--- config.mk ---
export PLATFORM = ihp-sg13g2
export DESIGN_NAME = uart_tx_frame
export DESIGN_NICKNAME = d
export VERILOG_FILES = /design/src/rtl/uart_pkg.sv /design/src/rtl/uart_bit_timer.sv /design/src/rtl/uart_tx_frame.sv
export SDC_FILE = /design/constraint.sdc
export NUM_CORES = 1
export LEC_CHECK = 0
export BUFFER_PORTS_ARGS = -buffer_cell sg13g2_buf_1
export CAP_MARGIN = 0
export CORE_MARGIN = 20
export CORE_UTILIZATION = 44
export CTS_CLUSTER_DIAMETER = 50
export DETAILED_ROUTE_END_ITERATION = 10
export SLEW_MARGIN = 15
export SYNTH_ARGS = -nofsm -noshare
export SYNTH_HDL_FRONTEND = slang
export SYNTH_SLANG_ARGS = --single-unit
--- constraint.sdc ---
create_clock -name clk -period 2.03 [get_ports clk]
set_input_delay 0.1015 -clock clk [delete_from_list [all_inputs] [get_ports clk]]
set_output_delay 0.1015 -clock clk [all_outputs]
set_load 0.01 [all_outputs]
--- src/rtl/uart_pkg.sv ---
// Shared UART definitions: Tx state encoding, parity helper and the legal
// parameter ranges common to the Tx and Rx blocks.
package uart_pkg;

  localparam int DATA_W_MIN       = 5;
  localparam int DATA_W_MAX       = 9;
  localparam int CLKS_PER_BIT_MIN = 2;

  typedef enum logic [2:0] {
    IDLE,
    START,
    DATA,
    PARITY,
    STOP
  } uart_tx_state_t;

  // Callers zero-extend narrower words; the extra zeros do not change the XOR.
  function automatic logic parity_bit(input logic [DATA_W_MAX-1:0] data,
                                      input logic                  odd);
    return (^data) ^ odd;
  endfunction

endpackage

--- src/rtl/uart_bit_timer.sv ---
// Bit-period timer: counts 0..CLKS_PER_BIT-1 while enabled and pulses
// bit_done on the last cycle of each bit. Shared by the Tx and Rx sides.
module uart_bit_timer
  import uart_pkg::*;
#(
  parameter int CLKS_PER_BIT = 16
) (
  input  logic clk,
  input  logic resetn,
  input  logic clear,
  input  logic enable,
  output logic bit_done
);

  if (CLKS_PER_BIT < CLKS_PER_BIT_MIN) begin : g_bad_clks_per_bit
    $error("uart_bit_timer: CLKS_PER_BIT must be at least %0d", CLKS_PER_BIT_MIN);
  end

  localparam int CNT_W = $clog2(CLKS_PER_BIT);
  localparam logic [CNT_W-1:0] LAST = CNT_W'(CLKS_PER_BIT - 1);

  logic [CNT_W-1:0] cnt_q;

  // NOTE: sequential state uses non-blocking assignments so every flop samples
  // pre-edge values regardless of process ordering.
  always_ff @(posedge clk or negedge resetn) begin
    if (!resetn) begin
      cnt_q <= '0;
    end else if (clear) begin
      cnt_q <= '0;
    end else if (enable) begin
      cnt_q <= (cnt_q == LAST) ? '0 : cnt_q + 1'b1;
    end
  end

  assign bit_done = enable && (cnt_q == LAST);

endmodule

--- src/rtl/uart_tx_frame.sv ---
// UART transmitter: accepts a word over valid/ready and sends start, DATA_W
// data bits LSB-first, optional parity and one or two stop bits.
module uart_tx_frame
  import uart_pkg::*;
#(
  parameter int DATA_W       = 8,
  parameter int CLKS_PER_BIT = 16
) (
  input  logic              clk,
  input  logic              resetn,
  input  logic [DATA_W-1:0] tx_data,
  input  logic              tx_valid,
  output logic              tx_ready,
  input  logic              parity_en,
  input  logic              parity_odd,
  input  logic              two_stop,
  output logic              tx_out,
  output logic              busy
);

  if (DATA_W < DATA_W_MIN || DATA_W > DATA_W_MAX) begin : g_bad_data_w
    $error("uart_tx_frame: DATA_W must be in %0d..%0d", DATA_W_MIN, DATA_W_MAX);
  end

  localparam int CNT_W = $clog2(DATA_W) + 1;
  localparam logic [CNT_W-1:0] LAST_DATA = CNT_W'(DATA_W - 1);

  uart_tx_state_t    state_q, state_d;
  logic [DATA_W-1:0] shift_q, shift_d;
  logic [CNT_W-1:0]  bit_cnt_q;
  logic              parity_en_q, parity_q, two_stop_q;
  logic              tx_d;
  logic              accept, bit_done, last_data, last_stop;

  assign tx_ready  = (state_q == IDLE);
  assign busy      = (state_q != IDLE);
  assign accept    = tx_ready && tx_valid;
  assign last_data = (bit_cnt_q == LAST_DATA);
  assign last_stop = (bit_cnt_q == (two_stop_q ? CNT_W'(1) : CNT_W'(0)));

  uart_bit_timer #(
    .CLKS_PER_BIT(CLKS_PER_BIT)
  ) u_bit_timer (
    .clk     (clk),
    .resetn  (resetn),
    .clear   (accept),
    .enable  (busy),
    .bit_done(bit_done)
  );

  always_ff @(posedge clk or negedge resetn) begin
    if (!resetn) state_q <= IDLE;
    else         state_q <= state_d;
  end

  // NOTE: every variable assigned here gets a default first, so no path
  // leaves it unassigned and no latch is inferred.
  always_comb begin
    state_d = state_q;
    case (state_q)
      IDLE:    if (tx_valid) state_d = START;
      START:   if (bit_done) state_d = DATA;
      DATA:    if (bit_done && last_data) state_d = parity_en_q ? PARITY : STOP;
      PARITY:  if (bit_done) state_d = STOP;
      STOP:    if (bit_done && last_stop) state_d = IDLE;
      default: state_d = IDLE;
    endcase
  end

  // tx_out is registered from the level the next state will drive, which
  // gives the one-cycle acceptance-to-start-bit latency.
  always_comb begin
    shift_d = shift_q;
    if (accept) begin
      shift_d = tx_data;
    end else if (state_q == DATA && bit_done) begin
      shift_d = shift_q >> 1;
    end

    tx_d = 1'b1;
    case (state_d)
      START:   tx_d = 1'b0;
      DATA:    tx_d = shift_d[0];
      PARITY:  tx_d = parity_q;
      default: tx_d = 1'b1;
    endcase
  end

  always_ff @(posedge clk or negedge resetn) begin
    if (!resetn) begin
      shift_q     <= '0;
      bit_cnt_q   <= '0;
      parity_en_q <= 1'b0;
      parity_q    <= 1'b0;
      two_stop_q  <= 1'b0;
      tx_out      <= 1'b1;
    end else begin
      shift_q <= shift_d;
      tx_out  <= tx_d;
      if (state_d != state_q) begin
        bit_cnt_q <= '0;
      end else if (bit_done) begin
        bit_cnt_q <= bit_cnt_q + 1'b1;
      end
      if (accept) begin
        parity_en_q <= parity_en;
        two_stop_q  <= two_stop;
        parity_q    <= parity_bit(DATA_W_MAX'(tx_data), parity_odd);
      end
    end
  end

endmodule

# Yosys cells after proc, flatten, opt, wreduce, memory -nomap -nowiden
# Index checks and enable logic that the tools add are counted.
op_classes:
  addsub: 2
  mux: 16
  eq_ne: 11
  n_reduce_logical: 11
  n_bitwise: 1
ops:
  columns: ["op", "count"]
  rows:
  - ["$mux W4", 5]
  - ["$mux W3", 6]
  - ["$mux W8", 2]
  - ["$pmux W3 S5", 1]
  - ["$eq A3 B2 Y1 const B", 4]
  - ["$reduce_xor A9 Y1", 1]
  - ["$add A4 B1 Y4 const B", 2]
  - ["$eq A3 B1 Y1 const B", 2]
  - ["$reduce_bool A2 Y1", 3]
  - ["$logic_and A1 B1 Y1", 5]
  - ["$eq A4 B1 Y1", 1]
  - ["$eq A4 B3 Y1 const B", 1]
  - ["$eq A4 B4 Y1 const B", 1]
  - ["$eq A3 B3 Y1 const B", 1]
  - ["$logic_not A3 Y1", 1]
  - ["$ne A3 B3 Y1", 1]
  - ["$pmux W1 S3", 1]
  - ["$reduce_bool A3 Y1", 1]
  - ["$mux W1", 1]
  - ["$xor A1 B1 Y1", 1]
totals:
  out_inout_bits: 3
  inputBits: 14
  ff_bits: 23
  word_cells: 50

# Longest topological paths before layout
# Gate-level depths: netlist (run 1).
depth:
  depth_word: 7
  depth_mapped: 8
  ltp_nobuf: 6

# Hierarchy
# Synthesis (run 1) repeated with hierarchy kept, for this count alone.
hier_totals:
  hier_cells: 124
  hier_area_um2: 2215.1
by_module_without_submodules:
  columns: ["module", "instances", "area_each_um2", "cells_each"]
  rows:
  - ["uart_tx_frame", 1, 1890.3, 107]
  - ["uart_bit_timer", 1, 324.8, 17]

# Least setup slack after synthesis (run 1)
# No wires, ideal clock.
synth_timing:
  path_kind: "register -> register"
  startpoint: "register u_bit_timer.cnt_q[2]"
  endpoint: "register tx_out"
  setup_slack_ns: 0.945
  n_path_buf: 2
  period_less_slack_ns: 1.085
  path_stages_with_launch: 9
  arrival_time_ns: 0.966
  path_cell_list: "dfrbpq_1 and4_1 buf_8 and3_1 buf_8 a21oi_2 a22oi_1 nor3_1 a21o_1"
synth_between:
  word_cells_on_any_way: 16
  cone_classes: "eq/ne: 4; mux: 8; reduce/logical: 4"
synth_lines:
  columns: ["item", "line", "rtl"]
  rows:
  - ["start, declared", "uart_bit_timer.sv:22", "logic [CNT_W-1:0] cnt_q;"]
  - ["start signal, assigned", "uart_bit_timer.sv:32", "cnt_q <= (cnt_q == LAST) ? '0 : cnt_q + 1'b1;"]
  - ["$eq A4 B4 Y1", "uart_bit_timer.sv:36", "assign bit_done = enable && (cnt_q == LAST);"]
  - ["$logic_and A1 B1 Y1", "uart_bit_timer.sv:36", null]
  - ["$logic_and A1 B1 Y1", "uart_tx_frame.sv:76", "end else if (state_q == DATA && bit_done) begin"]
  - ["$mux W8", "uart_tx_frame.sv:76", null]
  - ["$mux W8", "uart_tx_frame.sv:74", "if (accept) begin"]
  - ["via shift_d[0]", "uart_tx_frame.sv:29", "logic [DATA_W-1:0] shift_q, shift_d;"]
  - ["$pmux W1 S3", "uart_tx_frame.sv:81", "case (state_d)"]
  - ["end signal, assigned", "uart_tx_frame.sv:99", "tx_out <= tx_d;"]
  - ["end, declared", "uart_tx_frame.sv:17", "output logic tx_out,"]
# The timed path passes the listed nets, and every way through them passes these cells. The select of a mux whose other input is x is not followed.
# A chain may end at the register's enable or synchronous reset.

# Worst setup path after layout (run 1)
# Same ends and word-level chain as after synthesis.

==> results of run 1 <==
==> through the flow <==
stage               area (sq um)  setup WS [ps]  hold slack, ps  utilization [%]
finish                      2450            786            94.1             49.6
global route                2450            699            79.6             49.6
CTS                         2450            778            89.4             49.6
detailed placement          2370            794             281             48.0
global placement            2370            835             276             48.0
floorplan                   2330            945             197                -
==> report_power, final <==
group / switching (mW) / internal [mW]
logic: 0.177 / 0.149
clock network: 0.0963 / 0.0922
registers: 0.0848 / 0.864
==> synth_stat cells (all sizes together) <==
cell type,number
dfrbpq,23
nand3b,3
xor2,5
or2,1
a21o,2
a22oi,8
and2,5
inv,7
xnor2,10
buf,7
nand4,2
nand3,5
and3,1
nor2,11
nor3,6
o21ai,11
nand2,22
and4,1
nand2b,1
mux2,3
a21oi,4
nor2b,1
==> routing by layer <==
| metal | up-vias | wire length, microns |
|---|---|---|
| Metal1 | 528 | - |
| Metal2 | 459 | 1830 |
| Metal3 | 38 | 1680 |
| Metal4 | 2 | 177 |
| Metal5 | - | 3 |
==> worst max-delay path by stage <==
stage | endpoint | slack, ps | depth (start not counted)
after global placement | shift_q[2] | 840 | 7
final | tx_out | 790 | 6
after floorplan | tx_out | 950 | 8
after CTS | tx_out | 780 | 6
after detailed placement | tx_out | 790 | 6
after global routing | tx_out | 700 | 6
==> flip-flops by register name, summed over array words and instances, names as in the netlist <==
signal and cells:
bit_cnt_q 4, shift_q 8, state_q 3, tx_out 1
two_stop_q 1, parity_en_q 1, parity_q 1, u_bit_timer.cnt_q 4
==> critical path: stages, from the launching register on <==
cell      delay [ps]
dfrbpq_1         230
and4_1           260
and3_1           260
a21oi_2           90
a22oi_1          110
nor3_1            60
a21o_1           120
==> cell families after synthesis <==
logic type	count (synthesis)	share of synthesized area, %
AO/OA/AOI/OAI	25	10.9
XOR/XNOR	15	9.36
buffers and inverters	14	7.02
flip-flops	23	48.4
multiplexers	3	2.34
AND/OR/NAND/NOR	59	21.9
==> area by class of cell <==
cell class,instances,area (sq um)
inverters,7,38.1
clock buffers,5,72.6
clock inverters,1,5.44
fillers,297,2490
flip-flops and latches,23,1130
repair buffers,23,167
multi-input cells,102,1040
==> results.ini, run 1 <==
[clock_network]
cts_resized = 0
root_buffer = buf_4
cts_buffers = 5
clock-sinks = 23
cts_max_path_buffers = 2
cts_tree = done
clk_latency_ps = 190
cts_hold_buffers = 0
clk_pin_slew_worst_paths_ps = 50
post-cts-setup-buffers = 0
htree_levels = 2

[pwr]
power.leakage_nw = 163
finalPower_mw = 1.46
p_per_area_nw_per_um2 = 599
max-vdd-ir-drop_mv = 4.19

[die]
coreArea_sq_um = 4930
std_cell_rows = 18
fp.dieW_microns = 113
fp.dieH_microns = 113
start_util_pct = 47.2
ios = 17
tapCellCount = 0
dieArea_sq_um = 12700

[critical_path]
r2r_slack_ps = 790
r2r_start = u_bit_timer.cnt_q[2]
crit_type = reg -> reg
critPathRequiredTime_ps = 2110
cp-startpoint = u_bit_timer.cnt_q[2]
rr_worst_depth = 6
arrival_ps = 1330
end_kind = register
rr_endpoint = tx_out
critPathLaunchType = register
crit_fanout = 8

[timing]
hold_viol = 0
drv_slew = 0
min_period_over_period_pct = 61.3
setup_viol = 0
maxSlewHeadroom_pct = 90.7
fin_crit_ps = 1240
fmax_ghz = 0.804
drv_fanout = 0
rsz0062_at_grt = no
tns_ps = 0
tightest_slew_ps = 233
skew_ps = 4.38

[outcome]
status = finished, final reports clean

[placed_design]
io_buffers = 16
place_congestion = 0.493
hpwl_mm = 2.93
dp_cells = 155

[final_layout]
layout.nets = 176
final-instance-count-excl-fill = 161
diodes = 0
drive_gt1_share_pct = 4.97
layout_common_cells = dfrbpq_1, buf_1, nand2_1
syn_to_final_growth_pct = 5.15

[detailed_routing]
wl_per_cell_microns = 22.9
vias = 1027
via_per_inst = 6.38
drt_iter0_drc = 54
ant_nets = 0
finalWirelength_mm = 3.69
drcViolationCount = 0
drt_first_pass_iters = 4

[logic_synthesis]
yosysWarnings = 1
ys_seq_area_share_pct = 48.4
yosys.area.top_type_share_pct = 48.4
postSynthNetCount = 153
ys_seq_elements = 23
synth_top_area_cell = dfrbpq_1
synth.avg_cell_area_sq_um = 16.7
synthTopCellsByArea = dfrbpq_1, nand2_1, xnor2_1, o21ai_1, buf_8
synthCells = 139
synth_cell_type_count = 28
syn_area_sq_um = 2330

[job]
drv_cap = 0

[global_routing]
grt_max_degree = 9
grt_pass1_wl_mm = 5.98
grt.overflow.total = 0
metal3_usage_pct = 6.90
busiest_layer = Metal2
antenna_found_initial = 0
grtUsageTotal_pct = 4.38
grt_util_metal2_pct = 10.8
use_metal4_pct = 0.424
first_global_vias = 1009

[hold_path]
hold-path-cell-count = 3
hp-class = in -> reg
min_from = tx_data[7]
hold_path_end = shift_q[7]

Note: power is estimated with default switching activity, not from simulation.
==> run 2: changes to the inputs <==
--- a/config.mk
+++ b/config.mk
@@ -11,6 +11,7 @@
 export CORE_UTILIZATION = 44
 export CTS_CLUSTER_DIAMETER = 50
 export DETAILED_ROUTE_END_ITERATION = 10
+export PLACE_DENSITY = 0.67
 export SLEW_MARGIN = 15
 export SYNTH_ARGS = -nofsm -noshare
 export SYNTH_HDL_FRONTEND = slang
==> constraint.sdc (replaced) <==
create_clock -name clk -period 1 [get_ports clk]
set_input_delay 0.05 -clock clk [delete_from_list [all_inputs] [get_ports clk]]
set_output_delay 0.05 -clock clk [all_outputs]
set_load 0.01 [all_outputs]
==> run 2 against run 1 <==
Compared with the run above: the flow now finishes with violations (setup timing); total power rose by 120%; die area did not move; setup slack got worse by 870 ps; final area rose by 14%; fmax rose by 15%; critical endpoint unchanged; largest cell class unchanged.
==> results.ini, run 2 (synthesized netlist as in run 1, its figures left out) <==
[timing]
tightest_slew_ps = 188  ; -45.4 ps
fin_ws_ps = -83.5  ; -870 ps
drv_fanout = 0  ; unchanged
whs_ps = 32.7  ; -61.4 ps
skew_ps = 5.93  ; +1.54 ps
fmax_ghz = 0.923  ; +15%
rsz0062_at_grt = yes
drv_slew = 0  ; unchanged
fin_crit_ps = 1080  ; -160 ps
min_period_over_period_pct = 108  ; +47 points
maxSlewHeadroom_pct = 92.5  ; +1.8 points
setup_viol = 6  ; +6
hold_viol = 0  ; unchanged

[pwr]
finalPower_mw = 3.21  ; +120%
p_per_area_nw_per_um2 = 1160  ; +93%
max-vdd-ir-drop_mv = 11.4  ; +170%
power.leakage_nw = 145  ; -11%

[critical_path]
crit_type = reg -> reg
rr_worst_depth = 6  ; unchanged
endpoint = tx_out
critPathLaunchType = register
r2r_slack_ps = -80  ; -870 ps
cp-startpoint = bit_cnt_q[2]
cpMostUsedCell = nand3_1
worstPathCellList = nand3_1 -> nand3b_1 -> o21ai_1 -> nand3_1 -> buf_1 -> a21o_1
end_kind = register
rr_endpoint = tx_out
r2r_start = bit_cnt_q[2]
arrival_ps = 1160  ; -170 ps
crit_slowest_cell = dfrbpq_1
critPathRequiredTime_ps = 1080  ; -1030 ps
critical-path-max-stage-delay_ps = 190  ; -70 ps
crit_fanout = 2  ; -6

[detailed_routing]
vias = 1229  ; +20%
dr_wl_metal4_microns = 360  ; +100%
drt_iter0_drc = 60  ; +11%
drt_first_pass_iters = 4  ; unchanged
via_per_inst = 6.18  ; -3.2%
metal2Wirelength_mm = 2.15  ; +17%
wl_per_cell_microns = 21.8  ; -4.8%
ant_nets = 0  ; unchanged
wl_metal3_mm = 1.83  ; +8.9%
drcViolationCount = 0  ; unchanged
finalWirelength_mm = 4.35  ; +18%

[final_layout]
fillers = 289  ; -2.7%
syn_to_final_growth_pct = 19.3
layout_common_cells = buf_1, nand2_1, dfrbpq_1
fin_util_pct = 56.3  ; +6.7 points
layout.nets = 212  ; +20%
drive_gt1_share_pct = 13.6  ; +8.6 points
diodes = 0  ; unchanged
largest_register = shift_q
final-instance-count-excl-fill = 199  ; +24%
final_common_cell = buf_1
stdcell_area_sq_um = 2780  ; +14%
reg.largest.list = shift_q (8), bit_cnt_q (4), u_bit_timer.cnt_q (4)
largest_reg_flops = 8  ; unchanged

[die]
ios = 17  ; unchanged
dieArea_sq_um = 12700  ; unchanged
tapCellCount = 0  ; unchanged
coreArea_sq_um = 4930  ; unchanged
fp.dieW_microns = 113  ; unchanged
start_util_pct = 47.2  ; unchanged
std_cell_rows = 18  ; unchanged
fp.dieH_microns = 113  ; unchanged

[clock_network]
root_buffer = buf_4
clock-sinks = 23  ; unchanged
cts_buffers = 5  ; unchanged
cts_max_path_buffers = 2  ; unchanged
cts_tree = done
htree_levels = 2  ; unchanged
clk_pin_slew_worst_paths_ps = 50  ; about the same
clk_latency_ps = 190  ; about the same

[global_routing]
grt.overflow.total = 0  ; unchanged
grtUsageTotal_pct = 5.09  ; +0.71 points
first_global_vias = 1156  ; +15%
metal3_usage_pct = 7.82  ; +0.92 points
use_metal4_pct = 0.501  ; +0.077 points
grt_max_degree = 9  ; unchanged
grt_pass1_wl_mm = 6.93  ; +16%
antenna_found_initial = 0  ; unchanged
grt_util_metal2_pct = 12.8  ; +2.0 points
busiest_layer = Metal2

[placed_design]
hpwl_mm = 3.18  ; +8.3%
place_area_sq_um = 2570  ; +8.4%
io_buffers = 16  ; unchanged
dp_cells = 181  ; +17%
place_congestion = 0.515  ; +4.5%

[outcome]
status = finished, violations left
violations = setup timing

[job]
drv_cap = 0  ; unchanged

[hold_path]
hp-class = in -> reg

[run 2: metal layers]
metal,share of wire [%],up-vias
Metal1,-,611
Metal2,49,540
Metal3,42,72
Metal4,8.3,6
Metal5,0.18,-
[run 2: where the power goes]
part,switching (mW),internal (mW),total [mW]
logic,0.485,0.415,0.899
clock network,0.202,0.210,0.412
registers,0.138,1.77,1.90
total,0.824,2.39,3.21
[run 2: layout make-up]
type	count	area, sq um	area share [%]
Sequential cell	23	1130	40.8
Multi-Input combinational cell	102	1060	38.3
Timing Repair Buffer	59	448	16.1
Clock buffer	7	87.1	3.14
Inverter	7	38.1	1.37
Clock inverter	1	5.44	0.196
[run 2: critical path: cells and delay by family, from the launching register on]
kind,cells,cell delay (ps)
and+or+nand+nor,3,420
AOI/OAI and AO/OA,2,260
DFF,1,190
buffers and inverters,1,100
[run 2: worst min-delay path by stage]
stage | from | to | slack, ps | depth (start not counted)
floorplan | resetn | bit_cnt_q[0] | 150 | 0
global placement | tx_data[7] | shift_q[7] | 230 | 3
detailed placement | tx_data[7] | shift_q[7] | 240 | 3
CTS | tx_data[7] | shift_q[7] | 30 | 3
global route | parity_en | parity_en_q | 30 | 2
finish | tx_data[7] | shift_q[7] | 30 | 3
[run 2: per-stage QoR]
step	setup TNS, ps	setup slack, ps
2_1_floorplan	-45.6	-45.6
3_3_place_gp	-24.4	-23.5
3_5_place_dp	-220	-95.2
4_1_cts	-62.0	-35.5
5_1_grt	-1000	-152
6_report	-392	-83.5
[run 2: repair_timing]
action	in CTS	in global routing
resized for setup	6	8
pin swaps	9	7
hold buffers	0	0
setup buffers	6	4
setup endpoints to repair	13	20
gates cloned	0	0
==> run 3: changes to the inputs <==
--- a/config.mk
+++ b/config.mk
@@ -11,8 +11,9 @@
 export CORE_UTILIZATION = 44
 export CTS_CLUSTER_DIAMETER = 50
 export DETAILED_ROUTE_END_ITERATION = 10
+export MAX_ROUTING_LAYER = Metal4
 export PLACE_DENSITY = 0.67
-export SLEW_MARGIN = 15
 export SYNTH_ARGS = -nofsm -noshare
 export SYNTH_HDL_FRONTEND = slang
+export SYNTH_HIERARCHICAL = 1
 export SYNTH_SLANG_ARGS = --single-unit
==> run 3 against run 2 <==
Compared with the run above: the run still ends with setup timing unresolved; final area shrank 1.2%; final cell count decreased by 9.0%; combinational power decreased by 93%; hold slack gained 11 ps; first-iteration DRC count is 45% higher; fmax shrank 17%; clock power rose by 3%; die area is 3.1% lower; setup slack lost 220 ps; via count is 13% lower; sequential cell count unchanged; core utilization grew 0.85 points.
==> results.ini, run 3 <==
[outcome]
status = finished, violations left
violations = setup timing

[detailed_routing]
wl_metal3_mm = 1.65  ; -9.8%
finalWirelength_mm = 3.94  ; -9.3%
wl_per_cell_microns = 21.8  ; -0.25%
dr_wl_metal4_microns = 147  ; -59%
ant_nets = 0  ; unchanged
vias = 1065  ; -13%
metal2Wirelength_mm = 2.14  ; -0.14%
via_per_inst = 5.88  ; -4.7%
drt_first_pass_iters = 4  ; unchanged
drcViolationCount = 0  ; unchanged
drt_iter0_drc = 87  ; +45%

[logic_synthesis]
yosysWarnings = 4  ; +3
synth_cell_type_count = 29  ; +3.6%
postSynthNetCount = 138  ; -9.8%
yosys.area.top_type_share_pct = 50.9  ; +2.4 points
synth-main-ff-cell = dfrbpq_1
synthTopCellsByArea = dfrbpq_1, xnor2_1, xor2_1, nand2_1, a22oi_1
synth.avg_cell_area_sq_um = 17.9  ; +6.8%
synth_top_area_cell = dfrbpq_1
post-synth-top-count-cell = dfrbpq_1
syn_area_sq_um = 2220  ; -4.8%
ys_seq_area_share_pct = 50.9  ; +2.4 points
ys_seq_elements = 23  ; unchanged
synth_common_cells = dfrbpq_1, nand2_1, nor2_1
synthCells = 124  ; -11%

[global_routing]
grt.overflow.total = 0  ; unchanged
grt_max_degree = 9  ; unchanged
first_global_vias = 1086  ; -6.1%
grtUsageTotal_pct = 6.61  ; +1.5 points
antenna_found_initial = 0  ; unchanged
grt_pass1_wl_mm = 6.45  ; -6.9%

[clock_network]
htree_levels = 2  ; unchanged
root_buffer = buf_4
cts_max_path_buffers = 2  ; unchanged
clk_pin_slew_worst_paths_ps = 50  ; about the same
clock-sinks = 23  ; unchanged
clk_latency_ps = 190  ; about the same
cts_tree = done
cts_buffers = 5  ; unchanged

[critical_path]
crit_type = reg -> reg
critPathLaunchType = register
cpMostUsedCell = o21ai_1
crit_slowest_cell = or4_1
critical-path-max-stage-delay_ps = 210  ; +20 ps
worstPathCellList = nor3_2 -> inv_2 -> nand3_1 -> nor2_2 -> buf_8 -> nand4_1 -> or4_1 -> o21ai_1 -> o21ai_1 -> o21ai_1
arrival_ps = 1360  ; +200 ps
crit_fanout = 5  ; +3
end_kind = register
critPathRequiredTime_ps = 1060  ; -20 ps

[die]
ios = 17  ; unchanged
dieArea_sq_um = 12300  ; -3.1%
tapCellCount = 0  ; unchanged
fp.dieH_microns = 111  ; -1.6%
start_util_pct = 46.1  ; -1.0 points
std_cell_rows = 18  ; unchanged
fp.dieW_microns = 111  ; -1.6%
coreArea_sq_um = 4800  ; -2.6%

[placed_design]
place_congestion = 0.609  ; +18%
hpwl_mm = 2.99  ; -5.8%
place_ws_ps = -309  ; -214 ps
io_buffers = 16  ; unchanged

[timing]
hold_viol = 0  ; unchanged
min_period_over_period_pct = 131  ; +22 points
fin_ws_ps = -306  ; -222 ps
maxSlewHeadroom_pct = 92.7  ; +0.15 points
drv_slew = 0  ; unchanged
fin_crit_ps = 1310  ; +222 ps
rsz0062_at_grt = yes
skew_ps = 6.47  ; +0.542 ps
drv_fanout = 0  ; unchanged
whs_ps = 43.5  ; +10.9 ps
fmax_ghz = 0.766  ; -17%
setup_viol = 16  ; +10
tightest_slew_ps = 184  ; -3.73 ps

[final_layout]
final_common_cell = buf_1
drive_gt1_share_pct = 17.7  ; +4.1 points
largest_reg_flops = 8  ; unchanged
largest_register = shift_q
fillers = 262  ; -9.3%
reg.largest.list = shift_q (8), bit_cnt_q (4), u_bit_timer/cnt_q (4)
multiInputGateArea_sq_um = 1020  ; -4.1%
syn_to_final_growth_pct = 23.8
regArea_sq_um = 1130  ; -0.16%
layout.nets = 194  ; -8.5%
layout_common_cells = buf_1, dfrbpq_1, nand2_1
diodes = 0  ; unchanged

[pwr]
power.leakage_nw = 145  ; -0.42%
p_per_area_nw_per_um2 = 621  ; -46%
max-vdd-ir-drop_mv = 8.65  ; -24%

[hold_path]
hp-class = in -> reg

[job]
drv_cap = 0  ; unchanged

==> run 3: cell count changes after synthesis, sizes merged, moves of 2 or more <==
cell and delta:
xor2 +3, nor4 +2, nor3 -4, nand2 -7, buf -3, and2 -3
nand2b +3, o21ai -5, mux2 +2, nand3 -2
==> run 3: what timing repair did <==
item | in CTS | in global routing
setup buffers | 12 | 4
gates cloned | 0 | 0
hold buffers | 0 | 0
gates resized for setup | 6 | 9
endpoints found under the setup margin | 19 | 20
pin swaps | 8 | 10
==> run 3: power by group <==
part / switching [mW] / internal, mW
clock network: 0.214 / 0.210
logic: 0.0328 / 0.0289
registers: 0 / 1.22
==> run 3: worst paths after layout <==
path	end	slack, ps	cells after the start	from
setup / recovery	tx_out	-310	10	state_q[0]
hold / removal	parity_en_q	40	2	parity_en
setup reg to reg	tx_out	-310	10	state_q[0]
hold reg to reg	shift_q[4]	300	2	shift_q[4]
max in group asynchronous	u_bit_timer/cnt_q[1]	620	2	resetn
min in group asynchronous	shift_q[4]	130	1	resetn
==> run 3: metal layers <==
layer | vias up | track usage [%] | share of wire (%)
Metal5 | - | - | 0
Metal4 | 0 | 0 | 3.7
Metal3 | 26 | 6.60 | 42
Metal2 | 483 | 13.2 | 54
Metal1 | 556 | - | -
==> run 3: metrics by stage <==
stage	std cells	utilization (%)	area, sq um	power (mW)	setup TNS [ps]
finish	181	57.1	2740	1.70	-3070
global route	181	57.1	2740	1.75	-4430
CTS	185	56.6	2720	1.71	-3330
detailed placement	165	52.1	2500	1.30	-2920
global placement	165	52.1	2500	1.29	-2210
floorplan	124	-	2240	1.26	-2760
==> run 3: layout make-up <==
cell class | instances | share of cell area (%)
Sequential cell | 23 | 41.3
Multi-Input combinational cell | 90 | 37.2
Clock buffer | 7 | 3.17
Timing Repair Buffer | 53 | 16.7
Clock inverter | 1 | 0.198
Inverter | 7 | 1.52
==> run 3: logic make-up after synthesis <==
logic type      after synthesis  synth area share [%]
compound gates               19                  8.83
xor+xnor                     17                  11.1
buf+inv                      11                  4.91
flops                        23                  50.9
mux                           5                  4.18
simple gates                 49                  20.1
==> run 3: worst max-delay path: cells and delay by family, from the launching register on <==
kind,cells,cell delay (ps)
simple gates,5,600
compound gates,3,240
flops,1,200
buf+inv,2,130
